The PDK used here is ASAP7 with modified .lib files: the timing, capacitance and power values were changed, while the .lef, .gds and wire RC files are unchanged. All results below are for the modified .lib, and differ from what the original PDK gives.

==> config.mk <==
export PLATFORM = asap7
export DESIGN_NAME = mem_stage_access_unit
export DESIGN_NICKNAME = d
export VERILOG_FILES = /design/src/rtl/mem_stage_access_unit_pkg.sv /design/src/rtl/mem_stage_access_unit_counter.sv /design/src/rtl/mem_stage_access_unit.sv
export SDC_FILE = /design/constraint.sdc
export NUM_CORES = 1
export LEC_CHECK = 0
export ABC_AREA = 1
export BC_NLDM_LIB_FILES = /design/modified/asap7sc7p5t_AO_RVT_FF_nldm_211120.lib /design/modified/asap7sc7p5t_INVBUF_RVT_FF_nldm_220122.lib /design/modified/asap7sc7p5t_OA_RVT_FF_nldm_211120.lib /design/modified/asap7sc7p5t_SIMPLE_RVT_FF_nldm_211120.lib /design/modified/asap7sc7p5t_SEQ_RVT_FF_nldm_220123.lib
export CORE_MARGIN = 1
export CORE_UTILIZATION = 61
export CORNER = BC
export DETAILED_ROUTE_END_ITERATION = 12
export DONT_BUFFER_PORTS = 1
export PLACE_DENSITY = 0.79
export SYNTH_ARGS = -nofsm -noshare
export SYNTH_HDL_FRONTEND = slang
export SYNTH_SLANG_ARGS = --single-unit
==> constraint.sdc <==
# times in ps, capacitances in fF
create_clock -name clk -period 220 [get_ports clk]
set_input_delay 11 -clock clk [delete_from_list [all_inputs] [get_ports clk]]
set_output_delay 11 -clock clk [all_outputs]
set_load 0.5 [all_outputs]
==> src/rtl/mem_stage_access_unit_pkg.sv <==
// Shared definitions for the MEM-stage data-memory requester.
// Holds the FSM encoding, size/rw pin values and the byte zero-extend helper.
package mem_stage_access_unit_pkg;

  typedef enum logic [1:0] {
    IDLE   = 2'd0,
    ACCESS = 2'd1,
    DONE   = 2'd2
  } state_t;

  localparam logic SIZE_BYTE = 1'b0;
  localparam logic SIZE_WORD = 1'b1;
  localparam logic RW_READ   = 1'b0;
  localparam logic RW_WRITE  = 1'b1;

  function automatic logic [31:0] zext_byte(input logic [7:0] b);
    return {24'b0, b};
  endfunction

endpackage

==> src/rtl/mem_stage_access_unit_counter.sv <==
// Loadable down-counter timing how long dm_enable stays high for one access.
// Holds at zero; zero flags the final access cycle.
module mem_latency_counter #(
  parameter int W = 4
) (
  input  logic         clk,
  input  logic         reset,
  input  logic         load,
  input  logic [W-1:0] load_value,
  input  logic         dec,
  output logic [W-1:0] value,
  output logic         zero
);

  always_ff @(posedge clk) begin
    if (reset) begin
      value <= '0;
    end else if (load) begin
      value <= load_value;
    end else if (dec) begin
      value <= value - 1'b1;
    end
  end

  assign zero = (value == '0);

endmodule

==> src/rtl/mem_stage_access_unit.sv <==
// MEM-stage requester for Data_Memory_RAM: issues one fixed-latency access per
// instruction, stalls the front end meanwhile, and rejects misaligned words.
import mem_stage_access_unit_pkg::*;

module mem_stage_access_unit #(
  parameter int ADDR_W  = 8,
  parameter int DATA_W  = 32,
  parameter int LATENCY = 1
) (
  input  logic              clk,
  input  logic              reset,
  input  logic              mem_req,
  input  logic              mem_rw,
  input  logic              mem_size,
  input  logic [ADDR_W-1:0] mem_addr,
  input  logic [DATA_W-1:0] mem_wdata,
  input  logic [DATA_W-1:0] dm_data_out,
  output logic [ADDR_W-1:0] dm_address,
  output logic [DATA_W-1:0] dm_data_in,
  output logic              dm_size,
  output logic              dm_rw,
  output logic              dm_enable,
  output logic [DATA_W-1:0] ld_data,
  output logic              ld_valid,
  output logic              stall,
  output logic              misaligned
);

  localparam int CNT_W = 4;
  localparam logic [CNT_W-1:0] CNT_INIT = CNT_W'(LATENCY - 1);

  state_t state, state_nxt;

  logic [ADDR_W-1:0] addr_q;
  logic [DATA_W-1:0] wdata_q;
  logic              size_q, rw_q, err_q, load_q;
  logic              legal, start, reject, last_beat;
  logic [CNT_W-1:0]  cnt_value;
  logic              cnt_zero;

  assign legal     = (mem_size == SIZE_BYTE) || (mem_addr[1:0] == 2'b00);
  assign start     = (state == IDLE) && mem_req && legal;
  assign reject    = (state == IDLE) && mem_req && !legal;
  assign last_beat = (state == ACCESS) && cnt_zero;

  mem_latency_counter #(.W(CNT_W)) u_cnt (
    .clk        (clk),
    .reset      (reset),
    .load       (start),
    .load_value (CNT_INIT),
    .dec        ((state == ACCESS) && (cnt_value != '0)),
    .value      (cnt_value),
    .zero       (cnt_zero)
  );

  always_ff @(posedge clk) begin
    if (reset) state <= IDLE;
    else       state <= state_nxt;
  end

  always_comb begin
    state_nxt = state;
    case (state)
      IDLE:    if (start) state_nxt = ACCESS;
               else if (reject) state_nxt = DONE;
      ACCESS:  if (cnt_zero) state_nxt = DONE;
      DONE:    state_nxt = IDLE;
      default: state_nxt = IDLE;
    endcase
  end

  // err_q/load_q describe the access that is retiring in DONE
  always_ff @(posedge clk) begin
    if (reset) begin
      addr_q  <= '0;
      wdata_q <= '0;
      size_q  <= SIZE_BYTE;
      rw_q    <= RW_READ;
      err_q   <= 1'b0;
      load_q  <= 1'b0;
      ld_data <= '0;
    end else begin
      if (start) begin
        addr_q  <= mem_addr;
        wdata_q <= mem_wdata;
        size_q  <= mem_size;
        rw_q    <= mem_rw;
        err_q   <= 1'b0;
        load_q  <= 1'b0;
      end
      if (reject) begin
        err_q  <= 1'b1;
        load_q <= 1'b0;
      end
      if (last_beat && (rw_q == RW_READ)) begin
        ld_data <= (size_q == SIZE_WORD) ? dm_data_out : zext_byte(dm_data_out[7:0]);
        load_q  <= 1'b1;
      end
    end
  end

  always_comb begin
    dm_enable  = (state == ACCESS);
    dm_address = dm_enable ? addr_q : '0;
    dm_size    = dm_enable ? size_q : SIZE_BYTE;
    dm_rw      = dm_enable ? rw_q : RW_READ;
    dm_data_in = '0;
    if (dm_enable)
      dm_data_in = (size_q == SIZE_WORD) ? wdata_q : zext_byte(wdata_q[7:0]);
    ld_valid   = (state == DONE) && load_q;
    misaligned = (state == DONE) && err_q;
    // reset gates stall so a held mem_req cannot freeze the front end during reset
    stall      = !reset && (((state == IDLE) && mem_req) || (state == ACCESS));
  end

endmodule

==> asap7_excerpts/config.mk <==
# Excerpt of asap7/config.mk
# The design's config.mk overrides what is set with ?=.
export DONT_USE_CELLS          = *x1p*_ASAP7* *xp*_ASAP7*
export DONT_USE_CELLS          += SDF* ICG*
export MIN_ROUTING_LAYER       ?= M2
export MIN_CLK_ROUTING_LAYER   ?= M4
export MAX_ROUTING_LAYER       ?= M7
==> asap7_excerpts/tech.lef <==
# Excerpt of asap7/lef/asap7_tech_1x_201209.lef
LAYER M1
  TYPE ROUTING ;
  DIRECTION VERTICAL ;
  PITCH 0.036 ;
  WIDTH 0.018 ;
END M1
LAYER M2
  TYPE ROUTING ;
  DIRECTION HORIZONTAL ;
  WIDTH 0.018 ;
  PITCH 0.045 0.036 ;
END M2
LAYER M3
  TYPE ROUTING ;
  DIRECTION VERTICAL ;
  PITCH 0.036 ;
  WIDTH 0.018 ;
END M3
LAYER M4
  TYPE ROUTING ;
  DIRECTION HORIZONTAL ;
  PITCH 0.048 ;
  WIDTH 0.024 ;
END M4
LAYER M5
  TYPE ROUTING ;
  DIRECTION VERTICAL ;
  PITCH 0.048 ;
  WIDTH 0.024 ;
END M5
LAYER M6
  TYPE ROUTING ;
  DIRECTION HORIZONTAL ;
  PITCH 0.064 ;
  WIDTH 0.032 ;
END M6
LAYER M7
  TYPE ROUTING ;
  DIRECTION VERTICAL ;
  PITCH 0.064 ;
  WIDTH 0.032 ;
  TYPE ROUTING ;
  DIRECTION VERTICAL ;
END M7
# Excerpt of asap7/lef/asap7sc7p5t_28_R_1x_220121a.lef
SITE asap7sc7p5t
  CLASS CORE ;
  SIZE 0.054 BY 0.270 ;
END asap7sc7p5t
==> asap7_excerpts/setRC.tcl <==
# Excerpt of asap7/setRC.tcl
# Resistance in kohm and capacitance in fF, per um of wire. Final timing uses extracted values instead.
set_layer_rc -layer M2 -resistance 4.62311E-02 -capacitance 1.84542E-01
set_layer_rc -layer M3 -resistance 3.63251E-02 -capacitance 1.53955E-01
set_layer_rc -layer M4 -resistance 2.03083E-02 -capacitance 1.89434E-01
set_layer_rc -layer M5 -resistance 1.93005E-02 -capacitance 1.71593E-01
set_layer_rc -layer M6 -resistance 1.18619E-02 -capacitance 1.76146E-01
set_layer_rc -layer M7 -resistance 1.25311E-02 -capacitance 1.47030E-01
set_wire_rc -signal -resistance 3.23151E-02 -capacitance 1.73323E-01
set_wire_rc -clock -resistance 5.13971E-02 -capacitance 1.44549E-01
==> asap7_excerpts/modified/cells.lib <==
/* modified .lib (not the original values) */
/* An excerpt, not the whole library; the values are the modified ones that the flow read. Cells:
   for some kinds of gate, the type with the most instances after synthesis (run 1). Some cells of
   the worst setup path after layout (run 1) are included. Some of that path's arcs have their delay
   table, with only the index points near the path's slews and loads. The other tables are samples,
   cut to their first index points. Units and nominal conditions, the same in each file, are given
   once. Everything else is left out. */
/* /design/modified/asap7sc7p5t_AO_RVT_FF_nldm_211120.lib (modified) */
library (asap7sc7p5t_AO_RVT_FF_nldm_211120) {
  delay_model : table_lookup;
  capacitive_load_unit (1,ff);
  leakage_power_unit : "1pW";
  time_unit : "1ps";
  voltage_unit : "1V";
  nom_voltage : 0.77;
  lu_table_template (delay_template_7x7_x1) {
    variable_1 : input_net_transition;
    variable_2 : total_output_net_capacitance;
  }
  cell (AOI21x1_ASAP7_75t_R) {
    area : 0.11664;
    leakage_power () {
      value : 53.3231;
    }
    pin (Y) {
      direction : output;
      function : "(!A1 * !B) + (!A2 * !B)";
      max_capacitance : 23.04;
      timing () {
        related_pin : "A1";
        timing_sense : negative_unate;
        timing_type : combinational;
        cell_rise (delay_template_7x7_x1) {
          index_1 ("5, 10");
          index_2 ("0.36, 0.72, 1.44");
          values ( \
            "7.63922, 8.96559, 11.4928", \
            "8.84269, 10.3172, 12.8882" \
          );
        }
      }
    }
    pin (A1) {
      direction : input;
      capacitance : 1.56214;
      rise_capacitance : 1.54133;
      fall_capacitance : 1.56214;
    }
    pin (A2) {
      direction : input;
      capacitance : 1.37311;
      rise_capacitance : 1.37194;
      fall_capacitance : 1.37311;
    }
    pin (B) {
      direction : input;
      capacitance : 1.56444;
      rise_capacitance : 1.56444;
      fall_capacitance : 1.5613;
    }
  }
}
/* /design/modified/asap7sc7p5t_INVBUF_RVT_FF_nldm_220122.lib (modified) */
library (asap7sc7p5t_INVBUF_RVT_FF_nldm_211120) {
  lu_table_template (delay_template_7x7_x1) {
    variable_1 : input_net_transition;
    variable_2 : total_output_net_capacitance;
  }
  cell (BUFx2_ASAP7_75t_R) {
    area : 0.0729;
    pin (Y) {
      direction : output;
      function : "A";
      max_capacitance : 92.16;
      timing () {
        related_pin : "A";
        timing_sense : positive_unate;
        timing_type : combinational;
        cell_rise (delay_template_7x7_x1) {
          index_1 ("5, 10, 20, 40");
          index_2 ("1.44, 2.88");
          values ( \
            "11.8064, 13.9341", \
            "13.225, 15.3473", \
            "15.7391, 17.8482", \
            "19.1523, 21.3293" \
          );
        }
      }
    }
    pin (A) {
      direction : input;
      capacitance : 0.577042;
      rise_capacitance : 0.577042;
      fall_capacitance : 0.576706;
    }
  }
  cell (BUFx6f_ASAP7_75t_R) {
    area : 0.1458;
    leakage_power () {
      value : 180.042;
    }
    pin (Y) {
      direction : output;
      function : "A";
      max_capacitance : 184.32;
    }
    pin (A) {
      direction : input;
      capacitance : 1.33316;
      rise_capacitance : 1.33316;
      fall_capacitance : 1.32962;
    }
  }
  cell (INVx1_ASAP7_75t_R) {
    area : 0.04374;
    leakage_power () {
      value : 20.222;
    }
    pin (Y) {
      direction : output;
      function : "!A";
      max_capacitance : 46.08;
      timing () {
        related_pin : "A";
        timing_sense : negative_unate;
        timing_type : combinational;
        cell_rise (delay_template_7x7_x1) {
          index_1 ("5, 10");
          index_2 ("0.72, 1.44");
          values ( \
            "5.66287, 7.81609", \
            "7.27438, 9.64965" \
          );
        }
      }
    }
    pin (A) {
      direction : input;
      capacitance : 0.820459;
      rise_capacitance : 0.820414;
      fall_capacitance : 0.820459;
    }
  }
}
/* /design/modified/asap7sc7p5t_OA_RVT_FF_nldm_211120.lib (modified) */
library (asap7sc7p5t_OA_RVT_FF_nldm_211120) {
  lu_table_template (delay_template_7x7_x1) {
    variable_1 : input_net_transition;
    variable_2 : total_output_net_capacitance;
  }
  power_lut_template (power_template_7x7_x1) {
    variable_1 : input_transition_time;
    variable_2 : total_output_net_capacitance;
  }
  cell (OAI21x1_ASAP7_75t_R) {
    area : 0.11664;
    leakage_power () {
      value : 61.355;
    }
    pin (Y) {
      direction : output;
      function : "(!A1 * !A2) + (!B)";
      max_capacitance : 46.08;
      timing () {
        related_pin : "A1";
        timing_sense : negative_unate;
        timing_type : combinational;
        cell_rise (delay_template_7x7_x1) {
          index_1 ("5, 10");
          index_2 ("0.72, 1.44");
          values ( \
            "6.40424, 8.01363", \
            "7.6688, 9.25294" \
          );
        }
      }
      internal_power () {
        related_pin : "B";
        when : "(!A1 * A2)";
        rise_power (power_template_7x7_x1) {
          index_1 ("5, 10");
          index_2 ("0.72, 1.44, 2.88");
          values ( \
            "0.829412, 0.84545, 0.867755", \
            "0.810198, 0.819876, 0.840324" \
          );
        }
      }
    }
    pin (A1) {
      direction : input;
      capacitance : 1.2516;
      rise_capacitance : 1.2516;
      fall_capacitance : 1.23717;
    }
    pin (A2) {
      direction : input;
      capacitance : 1.08971;
      rise_capacitance : 1.08839;
      fall_capacitance : 1.08971;
    }
    pin (B) {
      direction : input;
      capacitance : 1.39268;
      rise_capacitance : 1.39205;
      fall_capacitance : 1.39268;
    }
  }
}
/* /design/modified/asap7sc7p5t_SIMPLE_RVT_FF_nldm_211120.lib (modified) */
library (asap7sc7p5t_SIMPLE_RVT_FF_nldm_250407) {
  lu_table_template (delay_template_7x7) {
    variable_1 : input_net_transition;
    variable_2 : total_output_net_capacitance;
  }
  power_lut_template (power_template_7x7) {
    variable_1 : input_transition_time;
    variable_2 : total_output_net_capacitance;
  }
  cell (AND2x2_ASAP7_75t_R) {
    area : 0.08748;
    cell_leakage_power : 78.595;
    leakage_power () {
      value : 78.595;
    }
    pin (Y) {
      direction : output;
      function : "(A * B)";
      max_capacitance : 92.16;
      timing () {
        related_pin : "A";
        timing_sense : positive_unate;
        timing_type : combinational;
        cell_rise (delay_template_7x7) {
          index_1 ("5, 10, 20");
          index_2 ("1.44, 2.88, 5.76");
          values ( \
            "16.5656, 19.4021, 24.2951", \
            "17.6713, 20.5051, 25.3917", \
            "19.6446, 22.4934, 27.3945" \
          );
        }
      }
    }
    pin (A) {
      direction : input;
      capacitance : 0.72953;
      rise_capacitance : 0.72953;
      fall_capacitance : 0.714964;
    }
    pin (B) {
      direction : input;
      capacitance : 0.744344;
      rise_capacitance : 0.743219;
      fall_capacitance : 0.744344;
    }
  }
  cell (NAND2x1_ASAP7_75t_R) {
    area : 0.08748;
    cell_leakage_power : 85.4367;
    leakage_power () {
      value : 85.4367;
    }
    pin (Y) {
      direction : output;
      function : "(!A) + (!B)";
      max_capacitance : 46.08;
      timing () {
        related_pin : "A";
        timing_sense : negative_unate;
        timing_type : combinational;
        cell_rise (delay_template_7x7) {
          index_1 ("20, 40");
          index_2 ("1.44, 2.88");
          values ( \
            "19.0982, 24.3932", \
            "25.4444, 32.3436" \
          );
        }
      }
    }
    pin (A) {
      direction : input;
      capacitance : 1.04661;
      rise_capacitance : 1.04661;
      fall_capacitance : 1.01395;
    }
    pin (B) {
      direction : input;
      capacitance : 1.04813;
      rise_capacitance : 1.04657;
      fall_capacitance : 1.04813;
    }
  }
  cell (NOR3x1_ASAP7_75t_R) {
    area : 0.16038;
    cell_leakage_power : 32.4861;
    leakage_power () {
      value : 32.4861;
    }
    pin (Y) {
      direction : output;
      function : "(!A * !B * !C)";
      max_capacitance : 46.08;
      timing () {
        related_pin : "A";
        timing_sense : negative_unate;
        timing_type : combinational;
        cell_fall (delay_template_7x7) {
          index_1 ("40, 80, 160");
          index_2 ("0.72, 1.44, 2.88");
          values ( \
            "13.5685, 17.086, 22.8566", \
            "17.4445, 21.9835, 29.4251", \
            "23.0043, 28.9313, 38.6817" \
          );
        }
      }
      internal_power () {
        related_pin : "C";
        rise_power (power_template_7x7) {
          index_1 ("5, 10, 20");
          index_2 ("0.72, 1.44, 2.88");
          values ( \
            "1.81852, 1.82432, 1.82705", \
            "1.8047, 1.81172, 1.81902", \
            "1.79412, 1.79927, 1.805" \
          );
        }
      }
    }
    pin (A) {
      direction : input;
      capacitance : 1.59311;
      rise_capacitance : 1.59311;
      fall_capacitance : 1.58788;
    }
    pin (B) {
      direction : input;
      capacitance : 1.5501;
      rise_capacitance : 1.49541;
      fall_capacitance : 1.5501;
    }
    pin (C) {
      direction : input;
      capacitance : 1.50649;
      rise_capacitance : 1.44585;
      fall_capacitance : 1.50649;
    }
  }
  cell (OR2x2_ASAP7_75t_R) {
    area : 0.08748;
    pin (Y) {
      direction : output;
      function : "(A) + (B)";
      max_capacitance : 92.16;
      timing () {
        related_pin : "B";
        timing_sense : positive_unate;
        timing_type : combinational;
        cell_rise (delay_template_7x7) {
          index_1 ("10, 20, 40");
          index_2 ("5.76, 11.52");
          values ( \
            "18.304, 24.9233", \
            "20.6634, 27.2834", \
            "24.0582, 30.7396" \
          );
        }
      }
    }
    pin (A) {
      direction : input;
      capacitance : 0.488001;
      rise_capacitance : 0.477284;
      fall_capacitance : 0.488001;
    }
    pin (B) {
      direction : input;
      capacitance : 0.486236;
      rise_capacitance : 0.486236;
      fall_capacitance : 0.48575;
    }
  }
  cell (OR5x1_ASAP7_75t_R) {
    area : 0.11664;
    cell_leakage_power : 54.4516;
    leakage_power () {
      value : 54.4516;
    }
    pin (Y) {
      direction : output;
      function : "(A) + (B) + (C) + (D) + (E)";
      max_capacitance : 46.08;
    }
    pin (A) {
      direction : input;
      capacitance : 0.482239;
      rise_capacitance : 0.482239;
      fall_capacitance : 0.480621;
    }
    pin (B) {
      direction : input;
      capacitance : 0.444106;
      rise_capacitance : 0.434421;
      fall_capacitance : 0.444106;
    }
    pin (C) {
      direction : input;
      capacitance : 0.442403;
      rise_capacitance : 0.432248;
      fall_capacitance : 0.442403;
    }
    pin (D) {
      direction : input;
      capacitance : 0.442748;
      rise_capacitance : 0.431804;
      fall_capacitance : 0.442748;
    }
    pin (E) {
      direction : input;
      capacitance : 0.477402;
      rise_capacitance : 0.465761;
      fall_capacitance : 0.477402;
    }
  }
}
/* /design/modified/asap7sc7p5t_SEQ_RVT_FF_nldm_220123.lib (modified) */
library (asap7sc7p5t_SEQ_RVT_FF_nldm_220123) {
  lu_table_template (delay_template_7x7) {
    variable_1 : input_net_transition;
    variable_2 : total_output_net_capacitance;
  }
  power_lut_template (passive_power_template_7x1) {
    variable_1 : input_transition_time;
  }
  cell (DFFHQNx1_ASAP7_75t_R) {
    area : 0.2916;
    leakage_power () {
      value : 158.233;
    }
    pin (QN) {
      direction : output;
      function : "IQN";
      max_capacitance : 46.08;
      timing () {
        related_pin : "CLK";
        timing_sense : non_unate;
        timing_type : rising_edge;
        cell_fall (delay_template_7x7) {
          index_1 ("10, 20");
          index_2 ("1.44, 2.88, 5.76");
          values ( \
            "41.422, 47.8355, 57.6689", \
            "44.4367, 50.8434, 60.6801" \
          );
        }
      }
    }
    pin (CLK) {
      direction : input;
      capacitance : 0.626412;
      rise_capacitance : 0.620939;
      fall_capacitance : 0.626412;
      internal_power () {
        when : "(!D * !QN)";
        fall_power (passive_power_template_7x1) {
          index_1 ("5, 10, 20");
          values ( \
            "0.70074, 0.695084, 0.69005" \
          );
        }
      }
    }
    pin (D) {
      direction : input;
      capacitance : 0.74562;
      rise_capacitance : 0.74562;
      fall_capacitance : 0.743107;
    }
    ff (IQN,IQNN) {
      clocked_on : "CLK";
      next_state : "!D";
    }
  }
}
Results with the modified .lib:
# After elaboration in Yosys (flattened, before gate mapping)

Index checks and enable logic that the tools add are counted.

Bits in registers: 82
Input port bits: 77
Output and inout port bits: 78
Word-level logic and storage cells: 51

Add/sub/neg operators: 1
Eq/ne operators: 4
Multiplexer cells: 14
Bitwise gates (word level): 2
Reductions and logical operators: 21

Operator list:

| kind                                                                  | number |
|---|---|
| 32-bit 2-to-1 mux                                                     | 3 |
| 1-bit logical AND                                                     | 9 |
| 8-bit 2-to-1 mux                                                      | 1 |
| 1-bit 2-to-1 mux                                                      | 6 |
| 2-bit 2-to-1 mux                                                      | 3 |
| 2-bit zero test                                                       | 2 |
| 4-bit zero test                                                       | 1 |
| 2-bit one-hot mux with 2 select lines                                 | 1 |
| 4-bit nonzero test                                                    | 1 |
| 4-bit by 1-bit subtractor with 4-bit output, second input constant    | 1 |
| 3-bit != test, second input constant                                  | 1 |
| 3-bit nonzero test                                                    | 1 |
| 2-bit by 1-bit equality test with 1-bit output, second input constant | 1 |
| 2-bit equality test, second input constant                            | 1 |
| 1-bit zero test                                                       | 2 |
| 1-bit logical OR                                                      | 2 |
| 2-bit by 1-bit != test with 1-bit output, second input constant       | 1 |
| 1-bit inverter                                                        | 2 |
| 2-bit AND reduction                                                   | 1 |
| 2-bit nonzero test                                                    | 1 |
| 2-bit OR reduction                                                    | 1 |

# Logic depth before layout (Yosys ltp)

Gate-level depths: netlist (run 1).

Depth after elaboration: 7
Mapped depth: 8
Mapped depth without buffers: 6

# By module

A second synthesis (run 1) with hierarchy kept.

Cells, all modules: 579
Area, all modules: 68.351 µm²

Modules (own cells, without submodules):

| module                | times used | cells each | area each (µm²) | sequential area each (µm²) |
|---|---|---|---|---|
| mem_stage_access_unit | 1          | 536        | 63.729          | 22.745 |
| mem_latency_counter   | 1          | 43         | 4.622           | 1.166 |

# Least setup slack after synthesis (run 1)

Ideal clock, no wire load.

Kind: flip-flop to flip-flop
Start point: reg state[1]
End point: reg ld_data[22]
Setup time: 16.7 ps
Data arrival time: 157.1 ps
Required time: 203.3 ps
Slack: 46.2 ps
Stages on the path, launching flop included: 9
Clock period less this slack: 173.8 ps
Path through: DFFHQNx1 > INVx3 > OR3x1 > BUFx3 > BUFx12f > BUFx12f > NOR3x1 > OAI21x1 > INVx2

Longest elaborated chain between the ends: 3

Ends and longest elaborated chain:

| what                                           | RTL line                    | source |
|---|---|---|
| start: declaration                             | mem_stage_access_unit.sv:32 | `state_t state, state_nxt;` |
| start signal: assignment                       | mem_stage_access_unit.sv:58 | `else state <= state_nxt;` |
| 2-bit by 1-bit equality test with 1-bit output | mem_stage_access_unit.sv:44 | `assign last_beat = (state == ACCESS) && cnt_zero;` |
| 1-bit logical AND                              | mem_stage_access_unit.sv:44 |  |
| 1-bit logical AND                              | mem_stage_access_unit.sv:95 | `if (last_beat && (rw_q == RW_READ)) begin` |
| end signal: assignment                         | mem_stage_access_unit.sv:96 | `ld_data <= (size_q == SIZE_WORD) ? dm_data_out : zext_byte(dm_data_out[7:0]);` |
| end: declaration                               | mem_stage_access_unit.sv:23 | `output logic [DATA_W-1:0] ld_data,` |

No other way between the ends.
A chain may end at the register's enable or synchronous reset.

# Final worst setup path (run 1)

Start point: reg u_cnt.value[3]
End point: reg ld_data[7]

Longest elaborated chain between the ends: 3

Ends and longest elaborated chain:

| what                     | RTL line                            | source |
|---|---|---|
| start: declaration       | mem_stage_access_unit_counter.sv:11 | `output logic [W-1:0] value,` |
| start signal: assignment | mem_stage_access_unit_counter.sv:19 | `value <= load_value;` |
| start signal: assignment | mem_stage_access_unit_counter.sv:21 | `value <= value - 1'b1;` |
| 4-bit zero test          | mem_stage_access_unit_counter.sv:25 | `assign zero = (value == '0);` |
| 1-bit logical AND        | mem_stage_access_unit.sv:44         |  |
| 1-bit logical AND        | mem_stage_access_unit.sv:95         |  |

No other way between the ends.

# Cells and area after synthesis (run 1), for the excerpt's cell types

Cells by type:

| library cell     | number | total area (µm²) |
|---|---|---|
| INVx1            | 135    | 5.905 |
| OAI21x1          | 103    | 12.014 |
| DFFHQNx1         | 82     | 23.911 |
| NOR3x1           | 74     | 11.868 |
| NAND2x1          | 51     | 4.461 |
| AND2x2           | 15     | 1.312 |
| BUFx6f           | 11     | 1.604 |
| BUFx2            | 7      | 0.510 |
| OR5x1            | 2      | 0.233 |
| OR2x2            | 2      | 0.175 |
| AOI21x1          | 1      | 0.117 |
| other types (13) | 121    | 11.839 |
| total            | 604    | 73.950 |

# Slew, load and delay along the final worst setup path (run 1)

With extracted wires. A load is pins plus wire; the timer also models wire resistance, so a delay can differ from the table's value at that load.

Kind: flip-flop to flip-flop
Clock arrival at the launching flip-flop: 44.5 ps

Arcs:

| library cell | arc     | edges      | wire delay to the input (ps) | input slew (ps) | fanout | load (fF) | arc delay (ps) | arrival at the output (ps) |
|---|---|---|---|---|---|---|---|---|
| DFFHQNx1     | CLK->QN | rise->fall | 0.0                          | 19.0            | 3      | 4.59      | 56.1           | 100.6 |
| NAND2x1      | A->Y    | fall->rise | 0.4                          | 38.3            | 2      | 1.90      | 27.0           | 128.0 |
| OR2x2        | B->Y    | rise->rise | 0.1                          | 30.0            | 4      | 6.56      | 23.1           | 151.3 |
| BUFx6f       | A->Y    | rise->rise | 0.3                          | 20.1            | 31     | 47.68     | 23.9           | 175.5 |
| NOR3x1       | A->Y    | rise->fall | 22.1                         | 83.5            | 1      | 0.85      | 18.5           | 216.1 |
| BUFx2        | A->Y    | fall->fall | 0.1                          | 21.1            | 1      | 1.39      | 16.8           | 233.1 |
| NOR2x1       | A->Y    | fall->rise | 0.2                          | 6.7             | 1      | 0.63      | 7.6            | 240.9 |
| BUFx2        | A->Y    | rise->rise | 0.0                          | 12.6            | 1      | 0.83      | 13.0           | 253.9 |

Data arrival time: 254.0 ps
Required time: 258.0 ps
Slack: 4.1 ps

Results with the modified .lib:
==> results by group, run 1 <==
Status
  – Status: finished clean

Timing
  – Final Max Tran Viols: 0
  – Fmax achieved: 4630 MHz
  – Fin crit share: 98.1%
  – Worst slew pin tran: 120 ps
  – Final min period: 216 ps
  – Hold Violations, Final: 0
  – Setup_tns: 0 ps
  – Relative slew slack: 62.6%
  – RSZ-0062 raised after global routing: false
  – Setup Viol. Count Final: 0
  – Clk_skew: 3.37 ps

Clock network
  – CTS sink count: 82
  – CTS tree: built
  – TritonCTS Buffers: 9
  – Worst-Skew Late Latency: 45 ps
  – Max Root-Sink Buffers: 2
  – Depth of the CTS H-tree: 3
  – Clock slew at reported path FFs: 20 ps
  – Clock root buffer: BUFx4

Drt
  – Drt via density: 6.16
  – ANT nets after route: 0
  – Residual DRC count: 0
  – DR WL/cell: 1.77 µm
  – First-pass DRT Iterations: 3
  – Vias: 5278
  – First DRT Iteration DRCs: 92
  – Final wirelength: 1520 µm

Layout
  – Antenna diodes: 0
  – Final Util: 74.5%
  – Area grow syn2layout: 19.2%
  – Nets: 849
  – Share of layout cells above drive strength 1: 34.9%

Floorplan
  – # rows: 40
  – Starting Density: 62.5%
  – Core ar.: 118 µm²
  – Die height: 13.0 µm
  – Top Ports: 155
  – Die area: 169 µm²
  – Die X: 13.0 µm

Worst hold path
  – Hold Path End: wdata_q[28]$_SDFFE_PP0P_
  – Worst min path class: input pin to register
  – Min-delay src: mem_wdata[28]
  – Hold Path Depth: 5

GRT
  – Vias in the first global route: 5071
  – M2 usage: 20.7%
  – Gr busiest metal: M3
  – M4 Track Usage GR: 4.62%
  – Gr ovfl total: 0
  – First-pass GRT wire length: 2300 µm
  – GRT Resource Usage Total: 10.7%
  – GRT M3 Usage: 22.2%
  – Largest net degree at the start of global routing: 46

Run
  – Max-Cap Viols: 0

Synthesis
  – Top-area cell type share of the netlist area: 32.3%
  – Synth area leaders: DFFHQNx1 (32%), OAI21x1 (16%), NOR3x1 (16%)
  – Yosys cell types: 24
  – Seq/Total Area, Yosys: 32.3%
  – Synth Area per Inst: 0.122 µm²
  – Ys Warns: 1
  – Asr flop ratio synth: 0%
  – Top-count cell post-synth: INVx1
  – Largest area contributor in the netlist: DFFHQNx1
  – Post-synth top cells: INVx1 (135), OAI21x1 (103), DFFHQNx1 (82)
  – Seq cells post-synth: 82
  – Synthesized Nets: 681
  – Mapped Cells: 604
  – Top FF cell, synth: DFFHQNx1
  – Mapped Area: 74.0 µm²

Power and ir drop
  – Leak: 42.5 nW
  – Pwr dens: 16500 mW/mm²
  – Power, Total: 1.46 mW
  – VDD IR max: 8.78 mV

Worst setup path
  – R2r endpoint: ld_data[7]$_SDFFE_PP0P_
  – R2R depth: 7
  – Kind of critical path: register to register
  – R2R Path Start: u_cnt.value[3]$_SDFFE_PP0P_
  – Reg2Reg Setup Slack: 4 ps
  – Worst setup path start: u_cnt.value[3]$_SDFFE_PP0P_
  – Crit path max fanout: 31
  – Startpoint Class: register
  – WP data arrival: 254 ps
  – Critical Path End Type: register
  – Worst path required time: 258 ps

Placement
  – Hpwl dp: 938 µm
  – RD Place Congestion: 0.579
  – Port bufs: 0
-- registers in the layout (all words and copies together), names as in the netlist --
name and flops:
load_q 1, addr_q 8, u_cnt.value 4, ld_data 32
wdata_q 32, size_q 1, rw_q 1, err_q 1
state 2
-- worst max-delay path, cell delays in order (launching register included) --
cell and delay (ps):
DFFHQNx1 56, NAND2x1 27, OR2x2 23, BUFx6f 24, NOR3x1 19, BUFx2 17
NOR2x1 8, BUFx2 13
-- how the worst max path moves through the flow --
stage	endpoint	slack (ps)	cells after the start
final	ld_data[7]$_SDFFE_PP0P_	4	7
after global routing	ld_data[0]$_SDFFE_PP0P_	4	7
after CTS	dm_data_in[23]	5	5
after detailed placement	ld_data[27]$_SDFFE_PP0P_	31	6
after global placement	ld_data[29]$_SDFFE_PP0P_	34	6
after floorplan	ld_data[22]$_SDFFE_PP0P_	46	8
-- logic make-up (layout without fill, tap and decap cells) --
family	Yosys count	count (layout)	synth area share, %
and+or+nand+nor	209	210	32.6
buffers and inverters	203	375	17.9
AOI/OAI and AO/OA	110	110	17.2
DFF	82	82	32.3
-- stage by stage --
| stage | area (µm²) | hold WS, ps | instances | setup WS (ps) |
|---|---|---|---|---|
| floorplan | 73.9 | 16.3 | 604 | 46.2 |
| global placement | 72.4 | 17.4 | 659 | 34.1 |
| detailed placement | 72.4 | 17.5 | 659 | 30.8 |
| CTS | 84.9 | -30.8 | 813 | 5.12 |
| global route | 88.2 | 0.180 | 857 | 3.92 |
| finish | 88.2 | 1.31 | 857 | 4.09 |
-- metal layers --
layer / up-vias / wire length [µm]
M1: 2143 / -
M2: 2701 / 494
M3: 332 / 756
M4: 102 / 167
M5: 0 / 99
M6: 0 / 0
M7: - / 0
-- where the power goes --
group	switching (mW)	leakage (nW)	internal (mW)	total [mW]
combinational	0.194	27.0	0.155	0.349
sequential	0.0127	14.1	0.581	0.594
clock	0.235	1.39	0.280	0.515
-- cell usage in the layout, fill, tap and decap left out --
cell / n
DFFHQNx1: 82
OR2x2: 2
NAND2x2: 2
AO21x1: 1
INVx1: 134
AOI21x1: 1
AND2x6: 1
AND2x2: 15
BUFx3: 12
INVx2: 25
BUFx6f: 8
BUFx4: 11
OR3x1: 1
OR5x1: 2
AND2x4: 1
NOR2x2: 3
INVx5: 1
OR3x2: 1
OA21x2: 5
BUFx16f: 3
OAI21x1: 103
INVx3: 2
NAND2x1: 51
NOR2x1: 55
NOR3x1: 74
BUFx2: 179
AND3x1: 2
-- area by class of cell --
type,count,area (µm²)
Clock buffer,15,2.23
Clock inverter,1,0.102
Fill cell,515,30.2
Inverter,161,7.46
Multi-Input combinational cell,320,37.0
Sequential cell,82,23.9
Tap cell,80,2.33
Timing Repair Buffer,198,15.1
-- what timing repair did --
| action | in CTS | in global routing |
|---|---|---|
| endpoints found under the setup margin | 24 | 16 |
| gates cloned | 0 | 1 |
| hold endpoints to repair | 82 | 35 |
| gates resized for setup | 1 | 0 |
| pin swaps | 0 | 0 |
| setup buffers | 2 | 0 |
| hold buffers | 136 | 43 |
(Power assumes the default switching activity.)
==> inputs of run 2 (changes only) <==
ABC_AREA = default   (was 1)
Results with the modified .lib:
==> run 2 against run 1 <==
The flow now finishes with violations (hold timing). Wire length fell by 16%. Sequential share of layout area rose by 7.8 points. Register-to-register slack barely moved. Largest cell class is now flip-flops and latches. Synthesized cell count fell by 37%. Synthesized area fell by 31%. Combinational power fell by 19%.
==> results by group, run 2 <==
Status
  – Status: finished with violations
  – Failing checks: hold timing

Synthesis
  – Compound-gate portion of the synthesized area: 19.0%
  – Top-count cell post-synth: DFFHQNx1
  – Yosys cell types: 28
  – Mapped Cells: 379
  – XOR/XNOR share of the synthesized area: 0%
  – Adder-cell area share of the yosys netlist: 0%
  – Top-area cell type share of the netlist area: 46.8%
  – Synthesized Nets: 456
  – Mapped Area: 51.1 µm²
  – Largest area contributor in the netlist: DFFHQNx1
  – Synth Area per Inst: 0.135 µm²
  – Post-synth top cells: DFFHQNx1 (82), OA211x2 (50), NOR2x1 (49)
  – Seq cells post-synth: 82
  – Seq/Total Area, Yosys: 46.8%
  – Asr flop ratio synth: 0%
  – Main combinational cell family by area after synthesis: simple AND/OR/NAND/NOR gates
  – Ys Warns: 1
  – Synth area leaders: DFFHQNx1 (47%), OA211x2 (11%), NOR2x1 (8.4%)
  – Top FF cell, synth: DFFHQNx1
  – Simple-Gate Fraction of Synth Area: 25.1%

Drt
  – First DRT Iteration DRCs: 88
  – First-pass DRT Iterations: 4
  – Vias: 4383
  – Final wirelength: 1280 µm
  – ANT nets after route: 0
  – DR WL/cell: 1.96 µm
  – Drt via density: 6.74
  – Residual DRC count: 0

Floorplan
  – Die height: 11.2 µm
  – Die area: 124 µm²
  – # rows: 33
  – Die X: 11.2 µm
  – Core ar.: 80.8 µm²
  – Top Ports: 155
  – Starting Density: 63.2%

Worst setup path
  – Cell Chain, Critical Path: NAND3x2 -> AO21x2 -> BUFx6f -> NAND2x1 -> AOI21x1
  – Crit path max fanout: 49
  – Critical Path End Type: register
  – Worst path required time: 251 ps
  – Slowest Stage Delay on Critical Path: 64 ps
  – Startpoint Class: register
  – Slowest-stage cell, CP: DFFHQNx2
  – Kind of critical path: register to register
  – WP data arrival: 247 ps

Layout
  – Area grow syn2layout: 34.1%
  – Most frequent cells in the layout: BUFx2 (219), DFFHQNx1 (81), OA211x2 (50), NOR2x1 (49), NAND2x1 (43)
  – Largest registers: ld_data x32, wdata_q x32, addr_q x8
  – Antenna diodes: 0
  – Post-route cell area: 68.5 µm²
  – FF/Latch Area: 23.9 µm²
  – Nets: 658
  – Multi-input combinational cell area: 22.6 µm²
  – Share of layout cells above drive strength 1: 57.9%
  – Fill count: 318
  – Most common cell after layout, fill and taps aside: BUFx2

Timing
  – Relative slew slack: 76.9%
  – Hold Violations, Final: 22
  – Worst slew pin tran: 74.0 ps
  – Fin crit share: 98.2%
  – Final Max Tran Viols: 0
  – Fmax achieved: 4630 MHz
  – Setup Viol. Count Final: 0
  – Final min period: 216 ps
  – Clk_skew: 4.71 ps
  – Fin Hold WS: -12.9 ps

GRT
  – M2 usage: 21.6%
  – Gr ovfl total: 0
  – Gr busiest metal: M2
  – Vias in the first global route: 3667
  – GRT Resource Usage Total: 10.3%
  – GRT M3 Usage: 19.2%
  – M4 Track Usage GR: 5.65%
  – Largest net degree at the start of global routing: 58
  – First-pass GRT wire length: 1670 µm

Power and ir drop
  – VDD IR max: 5.05 mV
  – Leak: 36.0 nW
  – Power, Total: 1.30 mW
  – Pwr dens: 18900 mW/mm²

Clock network
  – Clock slew at reported path FFs: 34 ps
  – Clock root buffer: BUFx2
  – TritonCTS Buffers: 9
  – CTS sink count: 82
  – Depth of the CTS H-tree: 3
  – Max Root-Sink Buffers: 2
  – CTS tree: built
  – Worst-Skew Late Latency: 46 ps

Worst hold path
  – Worst min path class: input pin to register

Placement
  – Area after DPL: 51.4 µm²
  – Port bufs: 0
  – RD Place Congestion: 0.561
  – Hpwl dp: 702 µm

Run
  – Max-Cap Viols: 0
## run 2: cell count changes after synthesis, sizes merged, moves of 5 or more
cell   delta
AND2      +8
AND4      +5
AO32     +26
BUF      -10
INV     -121
NAND2     -8
NOR2      -9
NOR3     -74
OA211    +50
OAI21   -102
OR2       +8
## run 2: final timing paths
path,startpoint,end,slack [ps],cells after the start
worst max register to register,state[0]$_SDFFE_PP0P_,u_cnt.value[2]$_SDFFE_PP0P_,4,5
worst max-delay path,state[0]$_SDFFE_PP0P_,u_cnt.value[2]$_SDFFE_PP0P_,4,5
worst min register to register,err_q$_SDFFE_PP0P_,err_q$_SDFFE_PP0P_,50,1
worst min-delay path,mem_wdata[7],wdata_q[7]$_SDFFE_PP0P_,-13,3
## run 2: per-layer routing
layer | wire length (µm) | up-vias
M1 | - | 1675
M2 | 399 | 2230
M3 | 633 | 375
M4 | 172 | 103
M5 | 70 | 0
M6 | 0 | 0
M7 | 0 | -
## run 2: critical path, delay by kind of cell, from the launching register on
family | cells | cell delay [ps]
flops | 1 | 64
simple gates | 2 | 62
compound gates | 2 | 46
buf+inv | 1 | 23
## run 2: what timing repair did
action,in CTS,in global routing
setup buffers,1,0
pin swaps,0,0
hold endpoints to repair,78,73
hold buffers,101,109
resized for setup,2,1
endpoints found under the setup margin,27,11
cloned,0,0
## run 2: stage by stage
stage | setup slack [ps] | setup TNS (ps) | std cells | utilization, %
final | 4.06 | 0 | 650 | 84.8
after global routing | -1.19 | -2.11 | 650 | 84.8
after CTS | 5.82 | 0 | 541 | 74.9
after detailed placement | 8.09 | 0 | 425 | 63.6
after global placement | 11.3 | 0 | 425 | 63.6
after floorplan | 25.4 | 0 | 379 | -
## run 2: report_power, final
| group | total [mW] | internal [mW] | switching [mW] |
|---|---|---|---|
| Clock | 0.404 | 0.172 | 0.231 |
| Sequential | 0.610 | 0.582 | 0.0286 |
| Combinational | 0.283 | 0.179 | 0.104 |
## run 2: cell families after synthesis
group / Yosys count
and+or+nand+nor: 141
buffers and inverters: 72
DFF: 82
AOI/OAI and AO/OA: 84
## run 2: final cells by class
| type | count | area share, % |
|---|---|---|
| clock buffer | 12 | 2.11 |
| clock inverter | 2 | 0.298 |
| inverter | 40 | 2.64 |
| multi-input combinational | 225 | 32.9 |
| sequential | 82 | 34.9 |
| tap | 66 | 2.81 |
| timing repair buffer | 223 | 24.3 |
